File: config.mk
export PLATFORM = ihp-sg13g2
export DESIGN_NAME = mem_wb_pipe
export DESIGN_NICKNAME = d
export VERILOG_FILES = /design/src/rtl/mem_wb_pipe.sv
export SDC_FILE = /design/constraint.sdc
export NUM_CORES = 1
export LEC_CHECK = 0
export BUFFER_PORTS_ARGS = -buffer_cell sg13g2_buf_2
export CORE_UTILIZATION = 54
export DETAILED_ROUTE_END_ITERATION = 8
export PLACE_DENSITY = 0.87
export SLEW_MARGIN = 20
export SYNTH_ARGS = -nofsm -noshare
export SYNTH_HDL_FRONTEND = slang
export SYNTH_SLANG_ARGS = --single-unit
export TNS_END_PERCENT = 5
File: constraint.sdc
create_clock -name clk -period 2.25 [get_ports clk]
set_input_delay 0.3375 -clock clk [delete_from_list [all_inputs] [get_ports clk]]
set_output_delay 0.3375 -clock clk [all_outputs]
set_load 0.01 [all_outputs]
File: src/rtl/mem_wb_pipe.sv
// MEM/WB pipeline register for a multi-issue core: per-lane valid, flush,
// zero-register suppression, youngest-writer-wins conflict resolution and retire counting.
module mem_wb_pipe #(
  parameter int unsigned LANES  = 2,
  parameter int unsigned DATA_W = 32,
  parameter int unsigned ADDR_W = 5,
  parameter int unsigned STAGE  = 4,
  parameter int unsigned CNT_W  = 32
) (
  input  logic                      clk,
  input  logic                      rst,
  input  logic [5:0]                stall,
  input  logic                      flush,
  input  logic [LANES-1:0]          mem_valid,
  input  logic [LANES*ADDR_W-1:0]   mem_wd,
  input  logic [LANES*DATA_W-1:0]   mem_wdata,
  input  logic [LANES-1:0]          mem_wreg,
  input  logic                      mem_whilo,
  input  logic [DATA_W-1:0]         mem_hi,
  input  logic [DATA_W-1:0]         mem_lo,
  output logic [LANES-1:0]          wb_valid,
  output logic [LANES*ADDR_W-1:0]   wb_wd,
  output logic [LANES*DATA_W-1:0]   wb_wdata,
  output logic [LANES-1:0]          wb_wreg,
  output logic                      wb_whilo,
  output logic [DATA_W-1:0]         wb_hi,
  output logic [DATA_W-1:0]         wb_lo,
  output logic [CNT_W-1:0]          retire_cnt
);

  logic             stall_here;
  logic             stall_next;
  logic             bubble;
  logic [LANES-1:0] wreg_next;
  logic [CNT_W-1:0] valid_cnt;

  assign stall_here = stall[STAGE];
  assign stall_next = stall[STAGE+1];
  assign bubble     = stall_here & ~stall_next;

  // A lane writes only if valid, enabled, non-zero dest, and no younger valid writer hits the same dest.
  always_comb begin
    wreg_next = '0;
    for (int unsigned i = 0; i < LANES; i++) begin
      wreg_next[i] = mem_valid[i] & mem_wreg[i] & (mem_wd[i*ADDR_W +: ADDR_W] != '0);
      for (int unsigned j = i + 1; j < LANES; j++) begin
        if (mem_valid[j] && mem_wreg[j] &&
            (mem_wd[j*ADDR_W +: ADDR_W] == mem_wd[i*ADDR_W +: ADDR_W])) begin
          wreg_next[i] = 1'b0;
        end
      end
    end
  end

  // Number of valid lanes in the incoming bundle.
  always_comb begin
    valid_cnt = '0;
    for (int unsigned i = 0; i < LANES; i++) begin
      valid_cnt = valid_cnt + CNT_W'(mem_valid[i]);
    end
  end

  // Flush beats every stall pattern; hold leaves all state untouched.
  always_ff @(posedge clk) begin
    if (rst) begin
      wb_valid   <= '0;
      wb_wd      <= '0;
      wb_wdata   <= '0;
      wb_wreg    <= '0;
      wb_whilo   <= 1'b0;
      wb_hi      <= '0;
      wb_lo      <= '0;
      retire_cnt <= '0;
    end else if (flush || bubble) begin
      wb_valid   <= '0;
      wb_wd      <= '0;
      wb_wdata   <= '0;
      wb_wreg    <= '0;
      wb_whilo   <= 1'b0;
      wb_hi      <= '0;
      wb_lo      <= '0;
    end else if (!stall_here) begin
      wb_valid   <= mem_valid;
      wb_wd      <= mem_wd;
      wb_wdata   <= mem_wdata;
      wb_wreg    <= wreg_next;
      wb_whilo   <= mem_whilo & (|mem_valid);
      wb_hi      <= mem_hi;
      wb_lo      <= mem_lo;
      retire_cnt <= retire_cnt + valid_cnt;
    end
  end

endmodule
# ---- After elaboration in Yosys (flattened, before gate mapping)
# Index checks and enable logic that the tools add are counted.
dict set report op_classes {
  muxes 1
  addsub 2
  n_reduce_logical 8
  n_eq_ne 1
  bitwise_logic 9
}
# cell n
set op_table {}
lappend op_table {{32-bit by 2-bit adder with 32-bit output} 1}
lappend op_table {{5-bit nonzero test} 2}
lappend op_table {{1-bit AND} 6}
lappend op_table {{5-bit equality test} 1}
lappend op_table {{2-bit OR reduction} 2}
lappend op_table {{1-bit inverter} 3}
lappend op_table {{1-bit by 1-bit adder with 2-bit output} 1}
lappend op_table {{1-bit logical AND} 2}
lappend op_table {{2-bit AND reduction} 1}
lappend op_table {{1-bit logical OR} 1}
lappend op_table {{1-bit 2-to-1 mux} 1}
dict set report word_totals {
  inputBits 152
  wordCells 29
  reg_bits 175
}

# ---- Depth between registers and ports, before layout
# Gate-level depths: netlist (run 1).
dict set report logic_depth {
  ltp_word 5
  depth_mapped 9
}

# ---- Worst setup path before layout (run 1)
# Ideal clock, no wire load.
dict set report synth_timing {
  path_type {register to register}
  from {reg retire_cnt[1]}
  to {reg retire_cnt[30]}
  setup_ns 0.126
  setup_slack_ns 1.007
  arrival_ns 1.116
  required_time_ns 2.124
  n_path_buf 4
  stages_incl_launch_ff 10
  synth_period_minus_slack_ns 1.243
  cell_sequence {dfrbpq_1 > and2_1 > buf_8 > and4_1 > buf_8 > nand3_1 > buf_4 > buf_8 > or3_1 > a21oi_1}
}
dict set report synth_between {
  elab_chain_len 1
}
# element line_no
set synth_lines {}
lappend synth_lines {{from (decl)} 28} ;# output logic [CNT_W-1:0] retire_cnt
lappend synth_lines {{from (signal assigned)} 90} ;# retire_cnt <= retire_cnt + valid_cnt;
lappend synth_lines {{32-bit by 2-bit adder with 32-bit output} 90}
# No other way between the ends.
# A chain may end at the register's enable or synchronous reset.

# ---- Worst setup path in the final report (run 1)
dict set report layout_timing {
  from {reg retire_cnt[2]}
  to {reg retire_cnt[18]}
}
# The elaborated chain is that of the path after synthesis.

==> results.txt, run 1 <==
CTS tree - built
Pwr Density - 388 nW/um^2
Synth Cell Area - 14300 um^2
Yosys top cell area share - 59.9%
Hold Path Class - input port to flip-flop
Share of layout cells above drive strength 1 - 27.2%
Setup Viol. Count Final - 0
Final Hold Vio Count - 0
Number of well taps - 0
Yosys top cell by area - dfrbpq_1
Relative slew slack - 83.7%
LEAKAGE - 0.498 uW
Final min period - 1.52 ns
Drt drc - 0
Max_cap viols - 0
Gp weighted congestion - 0.587
Pin count of the biggest net entering global routing - 17
Fillers - 1038
Unrepaired setup endpoints after global routing - no
Fin Setup TNS - 0 ns
Top post-synthesis cells by area - dfrbpq_1, a21oi_1, and2_1
TritonCTS Buffers - 49
Post-cts sizing count - 0
Vias per cell - 5.14
Clock Tree Root - buf_8
Core ar. - 25800 um^2
GR Overflow Total - 0
Ys Warns - 1
Initial Util - 55.6%
WL Metal3 - 14600 um
Ant diodes - 0
Routed wl Metal4 - 1210 um
Critical path class - flip-flop to flip-flop
Yosys cell types - 31
Clock Tree Buf Depth - 3
Setup Buffers After CTS - 0
Startpoint types - flip-flop
Rows - 42
Starting DRT DRC Count - 386
Number of buffers inserted by port buffering - 322
Routed WL per cell - 25.2 um
Die height - 198 um
Finished Core Util - 78.4%
HPWL Detailed - 28200 um
Arr. time, crit path - 1.76 ns
Failing checks - max-fanout violations
WP data required - 2.49 ns
CTS sink count - 175
Final Cycle Share - 67.4%
WL Metal2 - 19600 um
DR pass1 iterations - 5
# hold bufs at CTS - 0
Yosys reg bits - 175
Worst Setup End Kind - flip-flop
Synthesized area per cell - 17.5 um^2
Routed Antenna Nets - 0
Die outline area - 39100 um^2
Worst-skew pair later-pin latency - 0.37 ns
Clock Skew - 0.00870 ns
Worst Tran Pin Value - 0.408 ns
Total number of vias - 7207
# nets final - 1542
Die Wd - 198 um
Initial antenna violation count - 0
First-pass GRT wire length - 52500 um
Fmax - 0.660 GHz
Vias in the first global route - 7303
Max-fanout violation count - 1
Post-Syn Instances - 820
Fin Hold WS - 0.143 ns
Outcome - finished with violations
Register area share after synthesis - 59.9%
Layout area overhead - 41.1%
Clk pin slew, worst setup/hold paths - 0.03 ns
CTS H-tree lvls - 5
Slew Limit Fails - 0
Global-route usage over all layers - 11.8%
WL final - 35400 um
VDD IR max - 7.02 mV
I/O pin cnt - 327
Max FO, Critical Path - 8
area by class of cell:
cell class                      instances  area, um^2  area share, %
Sequential cell                       175        8570           42.4
Tie cell                              175        1270           6.29
Multi-Input combinational cell        577        5180           25.6
Inverter                                6        32.7          0.162
Timing Repair Buffer                  406        3560           17.6
Clock inverter                         15        81.6          0.404
Clock buffer                           49        1500           7.45
cell usage after synthesis, drive strengths merged:
library cell  instances
inv                   6
and2                143
xor2                 13
xnor2                 9
nor4                  4
dfrbpq              175
nand3                11
o21ai                18
tiehi                 1
nor3                  3
nor2                163
nor2b                 3
mux2                  1
or3                  12
and3                  1
nand3b                2
nand2                14
a21o                  1
or2                   1
nand2b                2
buf                  61
nand4                14
a21oi               159
and4                  3
through the flow:
| step | total power (uW) | area, um^2 | instances | worst slack (ns) |
|---|---|---|---|---|
| 2_1_floorplan | 4530 | 15600 | 994 | 1.01 |
| 3_3_place_gp | 4730 | 18600 | 1338 | 0.478 |
| 3_5_place_dp | 4740 | 18600 | 1339 | 0.444 |
| 4_1_cts | 7870 | 20200 | 1403 | 0.770 |
| 5_1_grt | 8060 | 20200 | 1403 | 0.628 |
| 6_report | 7840 | 20200 | 1403 | 0.734 |
cells by family (layout without fill, tap and decap cells):
logic type | Yosys count | after routing | share of synthesized area (%)
xor gates and xnor gates | 22 | 22 | 2.23
muxes | 1 | 1 | 0.127
buffers and inverters | 67 | 476 | 3.87
AOI/OAI and AO/OA | 178 | 178 | 11.4
and+or+nand+nor | 376 | 376 | 22.4
other | 1 | 175 | 0.0507
DFF | 175 | 175 | 59.9
sequential cells by signal (all words and copies together), names as in the netlist:
name        count
wb_valid        2
retire_cnt     32
wb_wreg         2
wb_lo          32
wb_hi          32
wb_whilo        1
wb_wdata       64
wb_wd          10
worst max-delay path: stages (launching register included):
cell and delay (ns):
dfrbpq_1 0.21, and2_1 0.17, and4_1 0.28, nand3_1 0.27, buf_1 0.21, or3_1 0.16
a21oi_1 0.08
metal layers:
layer	share of wire, %	GRT usage (%)	up-vias
Metal5	0	0	-
Metal4	3.4	0.261	0
Metal3	41	17.1	176
Metal2	55	31.4	3202
Metal1	-	-	3829
power by group:
group          internal (uW)  switching, uW
sequential              4300           22.1
clock                   2130            994
combinational            171            229
cell usage in the layout, fill, tap and decap left out:
cell type	instances
xnor2_1	9
nand3b_1	2
inv_1	21
buf_8	34
a21oi_2	2
nand2b_1	2
buf_2	325
buf_4	1
buf_16	16
nor3_2	1
buf_1	79
mux2_1	1
or3_1	11
and3_1	1
nand2_1	14
and2_1	143
nor4_1	3
dfrbpq_1	175
or2_1	1
nand4_1	14
nand3_1	11
nor2_1	163
a21oi_1	157
nor4_2	1
and4_1	3
a21o_1	1
xor2_1	13
tiehi	175
o21ai_1	18
nor2b_1	3
or3_2	1
nor3_1	2
worst paths after layout:
check,start,to,slack [ns],cells past startpoint
hold reg to reg,retire_cnt[24],retire_cnt[24],0.32,2
hold / removal,rst,retire_cnt[31],0.14,2
setup reg to reg,retire_cnt[2],retire_cnt[18],0.73,6
setup / recovery,retire_cnt[2],retire_cnt[18],0.73,6
Note: power is estimated with default switching activity, not from simulation.
==> run 2: changes to the inputs <==
CORE_UTILIZATION = 45   (was 54)
PLACE_DENSITY = 0.78   (was 0.87)
clock period = 1.3 ns   (was 2.25 ns; I/O delays follow)
==> run 2 against run 1 <==
  * Total power up 76%
  * Largest power group unchanged
  * Hold slack worse by 0.13 ns
  * Register-to-register slack worse by 0.69 ns
  * Design area up 7.9%
  * First-iteration DRC count up 11%
  * The run still ends with max-fanout violations unresolved
  * Core utilization down 8.0 points
==> results.txt, run 2 (same netlist as run 1, synthesis figures left out) <==
Failing checks - max-fanout violations
GR Overflow Total - 0 (unchanged)
Pin count of the biggest net entering global routing - 17 (unchanged)
DP Area - 18900 um^2 (+1.6%)
WP data required - 1.54 ns (-0.95 ns)
NetSw - 2230 uW (+79%)
Metal4 Track Usage GR - 0.456% (+0.19 points)
Critical path class - flip-flop to flip-flop
Arr. time, crit path - 1.50 ns (-0.26 ns)
Total number of vias - 7758 (+7.6%)
Clock Tree Buf Depth - 3 (unchanged)
Fmax - 0.794 GHz (+20%)
Setup Viol. Count Final - 0 (unchanged)
HPWL Detailed - 28900 um (+2.2%)
Most frequent cells in the layout - buf_2, tiehi, dfrbpq_1
Max-fanout violation count - 1 (unchanged)
Place WS - 0.0399 ns (-0.404 ns)
Number of buffers inserted by port buffering - 322 (unchanged)
Worst Tran Pin Value - 0.201 ns (-0.206 ns)
Worst Setup End Kind - flip-flop
# nets final - 1650 (+7.0%)
Final Hold Vio Count - 0 (unchanged)
Rows - 46 (+9.5%)
Final min period - 1.26 ns (-0.256 ns)
Die height - 213 um (+7.9%)
Max_cap viols - 0 (unchanged)
Ant diodes - 0 (unchanged)
Clock share of power - 39.5% (-0.3 points)
Largest register FFs - 64 (unchanged)
GR Util Metal3 - 15.9% (-1.2 points)
TritonCTS Buffers - 49 (unchanged)
Worst-skew pair later-pin latency - 0.37 ns (about the same)
Clock Skew - 0.00587 ns (-0.00283 ns)
Post-route design area - 21800 um^2 (+7.9%)
I/O pin cnt - 327 (unchanged)
Switching share of total power - 16.2% (+0.29 points)
Dpl cells - 1366 (+2.0%)
Die Wd - 213 um (+7.9%)
Slew Limit Fails - 0 (unchanged)
Initial Util - 46.2% (-9.3 points)
Core ar. - 31000 um^2 (+20%)
Drt drc - 0 (unchanged)
Hold Path Class - input port to flip-flop
Layout area overhead - 52.3%
CTS sink count - 175 (unchanged)
Share of layout cells above drive strength 1 - 26.6% (-0.55 points)
Gp weighted congestion - 0.596 (+1.6%)
First-pass GRT wire length - 57200 um (+8.8%)
DR pass1 iterations - 5 (unchanged)
Die outline area - 45500 um^2 (+16%)
Outcome - finished with violations
Final Cycle Share - 96.9% (+30 points)
Global-route usage over all layers - 10.9% (-0.85 points)
Routed WL per cell - 25.6 um (+1.4%)
Vias per cell - 5.13 (about the same)
Combinational share of power - 6.4% (+1.3 points)
Clock Tree Root - buf_8
Initial antenna violation count - 0 (unchanged)
Startpoint types - flip-flop
Vias in the first global route - 7945 (+8.8%)
Post-route insts no fill - 1511 (+7.7%)
CTS tree - built
Relative slew slack - 92.0% (+8.2 points)
Sequential group share of total power - 54.2% (-0.9 points)
LEAKAGE - 0.747 uW (+50%)
Number of well taps - 0 (unchanged)
Grt Metal2 use - 28.8% (-2.6 points)
Pint - 11600 uW (+75%)
Starting DRT DRC Count - 429 (+11%)
VDD IR max - 10.8 mV (+54%)
CTS H-tree lvls - 5 (unchanged)
Top reg by flops - wb_wdata
WL final - 38600 um (+9.2%)
PnR worst setup slack - 0.0403 ns (-0.694 ns)
Pwr Density - 633 nW/um^2 (+63%)
Commonest non-fill, non-tap cell in the layout - buf_2
Clk pin slew, worst setup/hold paths - 0.03 ns (about the same)
Max FO, Critical Path - 5 (-3)
Grt peak-use layer - Metal2
Routed Antenna Nets - 0 (unchanged)
run 2: changes by cell type in the layout (fill, tap and decap cells not counted):
cell / previous run / this run
buf_1: 79 / 93
buf_2: 325 / 334
buf_4: 1 / 6
dfrbpq_1: 175 / 172
dfrbpq_2: 0 / 3
buf_8: 34 / 38
dlygate4sd3_1: 0 / 76
run 2: final timing paths:
| check | start | to | slack [ns] | cells after the start |
|---|---|---|---|---|
| setup / recovery | retire_cnt[11] | retire_cnt[21] | 0.04 | 7 |
| setup reg to reg | retire_cnt[11] | retire_cnt[21] | 0.04 | 7 |
| hold reg to reg | wb_valid[0] | wb_valid[0] | 0.31 | 2 |
| hold / removal | mem_hi[8] | wb_hi[8] | 0.01 | 3 |
run 2: per-layer routing:
metal	up-vias	wire, um	part of all wire [%]
Metal1	4043	-	-
Metal2	3490	21400	55
Metal3	225	15700	41
Metal4	0	1600	4.1
Metal5	-	0	0
run 2: worst max-delay path: stages (launching register included):
cell and delay, ns:
dfrbpq_2 0.20, and4_1 0.17, buf_1 0.13, nand3_1 0.12, nor4_2 0.15, buf_2 0.13
nand3_1 0.11, a21oi_1 0.12
run 2: area by class of cell:
type | count | area, um^2
Fill cell | 1375 | 9170
Clock buffer | 49 | 1500
Tie cell | 175 | 1270
Timing Repair Buffer | 514 | 5150
Multi-Input combinational cell | 577 | 5180
Clock inverter | 15 | 81.6
Inverter | 6 | 32.7
Sequential cell | 175 | 8580
run 2: power groups by stage:
stage                     Sequential [uW]  Combinational, uW  Clock, uW
after floorplan                      7550                299          0
after detailed placement             7530                701          0
final                                7470                876       5440
after global placement               7530                690          0
after global routing                 7480                953       5760
after CTS                            7470                827       5510
run 2: stage by stage:
stage / total power (uW) / hold slack, ns / utilization [%] / setup TNS [ns]
2_1_floorplan: 7850 / 0.302 / - / 0
3_3_place_gp: 8220 / 0.303 / 61.1 / 0
3_5_place_dp: 8230 / 0.308 / 61.1 / 0
4_1_cts: 13800 / 0.000203 / 69.6 / 0
5_1_grt: 14200 / 0.0000646 / 70.4 / -0.0310
6_report: 13800 / 0.0126 / 70.4 / 0
run 2: what timing repair did:
item                                    CTS  global route
gates resized for setup                   0             6
endpoints found under the setup margin    0            12
hold buffers                             64            12
endpoints found under the hold margin    64            12
setup buffers                             0             5
==> run 3: changes to the inputs <==
PLACE_DENSITY = 0.87   (was 0.78)
REMOVE_ABC_BUFFERS = 1   (was default)
==> run 3 against run 2 <==
  * The flow still finishes with violations (max-fanout violations)
  * First-iteration DRC count decreased by 18%
  * Via count decreased by 2.2%
  * Setup slack improved by 0.036 ns
  * Critical path depth unchanged
  * Largest power group unchanged
==> results.txt, run 3 (same netlist as run 1, synthesis figures left out) <==
Setup Viol. Count Final - 0 (unchanged)
Max_cap viols - 0 (unchanged)
Routed Antenna Nets - 0 (unchanged)
Worst Tran Pin Value - 0.232 ns (+0.0305 ns)
Hold Path Class - input port to flip-flop
Fin Hold WS - 0.0205 ns (+0.00797 ns)
Fmax - 0.817 GHz (+2.9%)
Final Hold Vio Count - 0 (unchanged)
Outcome - finished with violations
Total number of vias - 7585 (-2.2%)
Worst Setup End Kind - flip-flop
Drt drc - 0 (unchanged)
Max-fanout violation count - 1 (unchanged)
Initial Util - 46.2% (unchanged)
HPWL Detailed - 29600 um (+2.6%)
Ant diodes - 0 (unchanged)
Critical path class - flip-flop to flip-flop
GR Overflow Total - 0 (unchanged)
Top reg by flops - wb_wdata
DP Area - 18800 um^2 (-0.67%)
Seq. cell area - 8580 um^2 (unchanged)
Slew Limit Fails - 0 (unchanged)
DR pass1 iterations - 4 (-1)
Routed WL per cell - 26.1 um (+2.0%)
I/O pin cnt - 327 (unchanged)
Switching share of total power - 16.2% (+0.035 points)
Initial antenna violation count - 0 (unchanged)
Pin count of the biggest net entering global routing - 17 (unchanged)
Clock Skew - 0.00430 ns (-0.00157 ns)
Worst-skew pair later-pin latency - 0.37 ns (about the same)
Sequential group share of total power - 54.5% (+0.3 points)
Rows - 46 (unchanged)
Most frequent cells in the layout - buf_2, tiehi, dfrbpq_1
Pwr Density - 650 nW/um^2 (+2.7%)
Routed wl Metal4 - 1360 um (-15%)
Number of well taps - 0 (unchanged)
CTS sink count - 175 (unchanged)
Final min period - 1.22 ns (-0.0359 ns)
# nets final - 1607 (-2.6%)
Die outline area - 45500 um^2 (unchanged)
Gp weighted congestion - 0.630 (+5.7%)
Pint - 11500 uW (-0.61%)
Clk pin slew, worst setup/hold paths - 0.03 ns (about the same)
Layout area overhead - 47.5%
Clock Tree Root - buf_8
WL final - 38300 um (-0.86%)
Relative slew slack - 90.8% (-1.2 points)
Starting DRT DRC Count - 353 (-18%)
CTS H-tree lvls - 5 (unchanged)
Slowest stage cell on the critical path - dfrbpq_1
Die height - 213 um (unchanged)
PnR worst setup slack - 0.0762 ns (+0.0359 ns)
Post-route design area - 21100 um^2 (-3.2%)
First-pass GRT wire length - 56600 um (-0.94%)
CTS tree - built
NetSw - 2220 uW (-0.35%)
Commonest non-fill, non-tap cell in the layout - buf_2
TritonCTS Buffers - 49 (unchanged)
Clock Tree Buf Depth - 3 (unchanged)
Crit-path max cell delay - 0.21 ns (about the same)
Vias in the first global route - 7762 (-2.3%)
Critical Path, Cell by Cell - and4_1 > and4_1 > nand3_1 > buf_4 > buf_4 > or3_1 > a21oi_1
Largest register FFs - 64 (unchanged)
Metal4 Track Usage GR - 0.145% (-0.31 points)
Die Wd - 213 um (unchanged)
Footprint of the multi-input gates - 5180 um^2 (about the same)
VDD IR max - 8.05 mV (-25%)
Arr. time, crit path - 1.45 ns (-0.05 ns)
Failing checks - max-fanout violations
Place WS - -0.0919 ns (-0.132 ns)
Final Cycle Share - 94.1% (-2.8 points)
Core ar. - 31000 um^2 (unchanged)
Grt Metal2 use - 27.2% (-1.5 points)
Max FO, Critical Path - 7 (+2)
Vias per cell - 5.17 (+0.63%)
Top Family by Delay on Critical Path - simple AND/OR/NAND/NOR gates
WP data required - 1.53 ns (about the same)
Grt peak-use layer - Metal2
Combinational share of power - 5.8% (-0.6 points)
Number of buffers inserted by port buffering - 322 (unchanged)
Unrepaired setup endpoints after global routing - no
LEAKAGE - 0.772 uW (+3.4%)
Startpoint types - flip-flop
Global-route usage over all layers - 10.9% (-0.060 points)
Share of layout cells above drive strength 1 - 26.9% (+0.30 points)
Fillers - 1438 (+4.6%)
WL Metal2 - 20000 um (-6.3%)
WL Metal3 - 16900 um (+7.6%)
Clock share of power - 39.7% (+0.2 points)
Buf/Inv on CP - 2 (unchanged)
GR Util Metal3 - 17.1% (+1.2 points)
[run 3: changes by cell type in the layout (fill, tap and decap cells not counted)]
cell           delta
buf_8             -3
and2_2            +2
buf_2             -4
and2_1            -2
dlygate4sd3_1    -34
buf_4             -2
[run 3: layer usage]
layer	vias to the layer above	share of wire, %
Metal1	3955	-
Metal2	3414	52
Metal3	214	44
Metal4	2	3.5
Metal5	-	0.16
[run 3: power by group through the flow]
stage                     Combinational (uW)  Clock, uW  Sequential, uW
final                                    792       5450            7470
after global routing                     864       5750            7480
after CTS                                747       5500            7470
after detailed placement                 682          0            7540
after global placement                   666          0            7530
after floorplan                          278          0            7550
[run 3: final cells by class]
class                      count  share of cell area [%]
sequential                   175                    40.6
inverter                       6                   0.155
timing repair buffer         471                    21.1
tie                          175                    6.02
clock inverter                15                   0.387
multi-input combinational    577                    24.6
clock buffer                  49                    7.13
[run 3: through the flow]
| step | util (%) | setup TNS, ns | std cells | total power (uW) |
|---|---|---|---|---|
| after floorplan | - | -553.30 | 933 | 7830 |
| after global placement | 60.7 | -0.833 | 1359 | 8200 |
| after detailed placement | 60.7 | -2.80 | 1359 | 8220 |
| after CTS | 67.5 | 0 | 1455 | 13700 |
| after global routing | 68.2 | 0 | 1468 | 14100 |
| final | 68.2 | 0 | 1468 | 13700 |
[run 3: path summary, 6_finish.rpt]
check	from	to	slack, ns	cells past startpoint
worst max-delay path	retire_cnt[12]	retire_cnt[29]	0.08	7
worst min-delay path	mem_wdata[29]	wb_wdata[29]	0.02	3
worst max register to register	retire_cnt[12]	retire_cnt[29]	0.08	7
worst min register to register	wb_wreg[1]	wb_wreg[1]	0.31	2
[run 3: worst min-delay path, delay by kind of cell]
kind / cells / cell delay (ns)
buffers and inverters: 1 / 0.06
AOI/OAI and AO/OA: 1 / 0.07
and+or+nand+nor: 1 / 0.03
[run 3: what timing repair did]
item                                   4_1_cts  5_1_grt
hold buffers                                32       10
setup endpoints to repair                    0       14
endpoints found under the hold margin       34       10
gates resized for setup                      0       10
setup buffers                                0        3
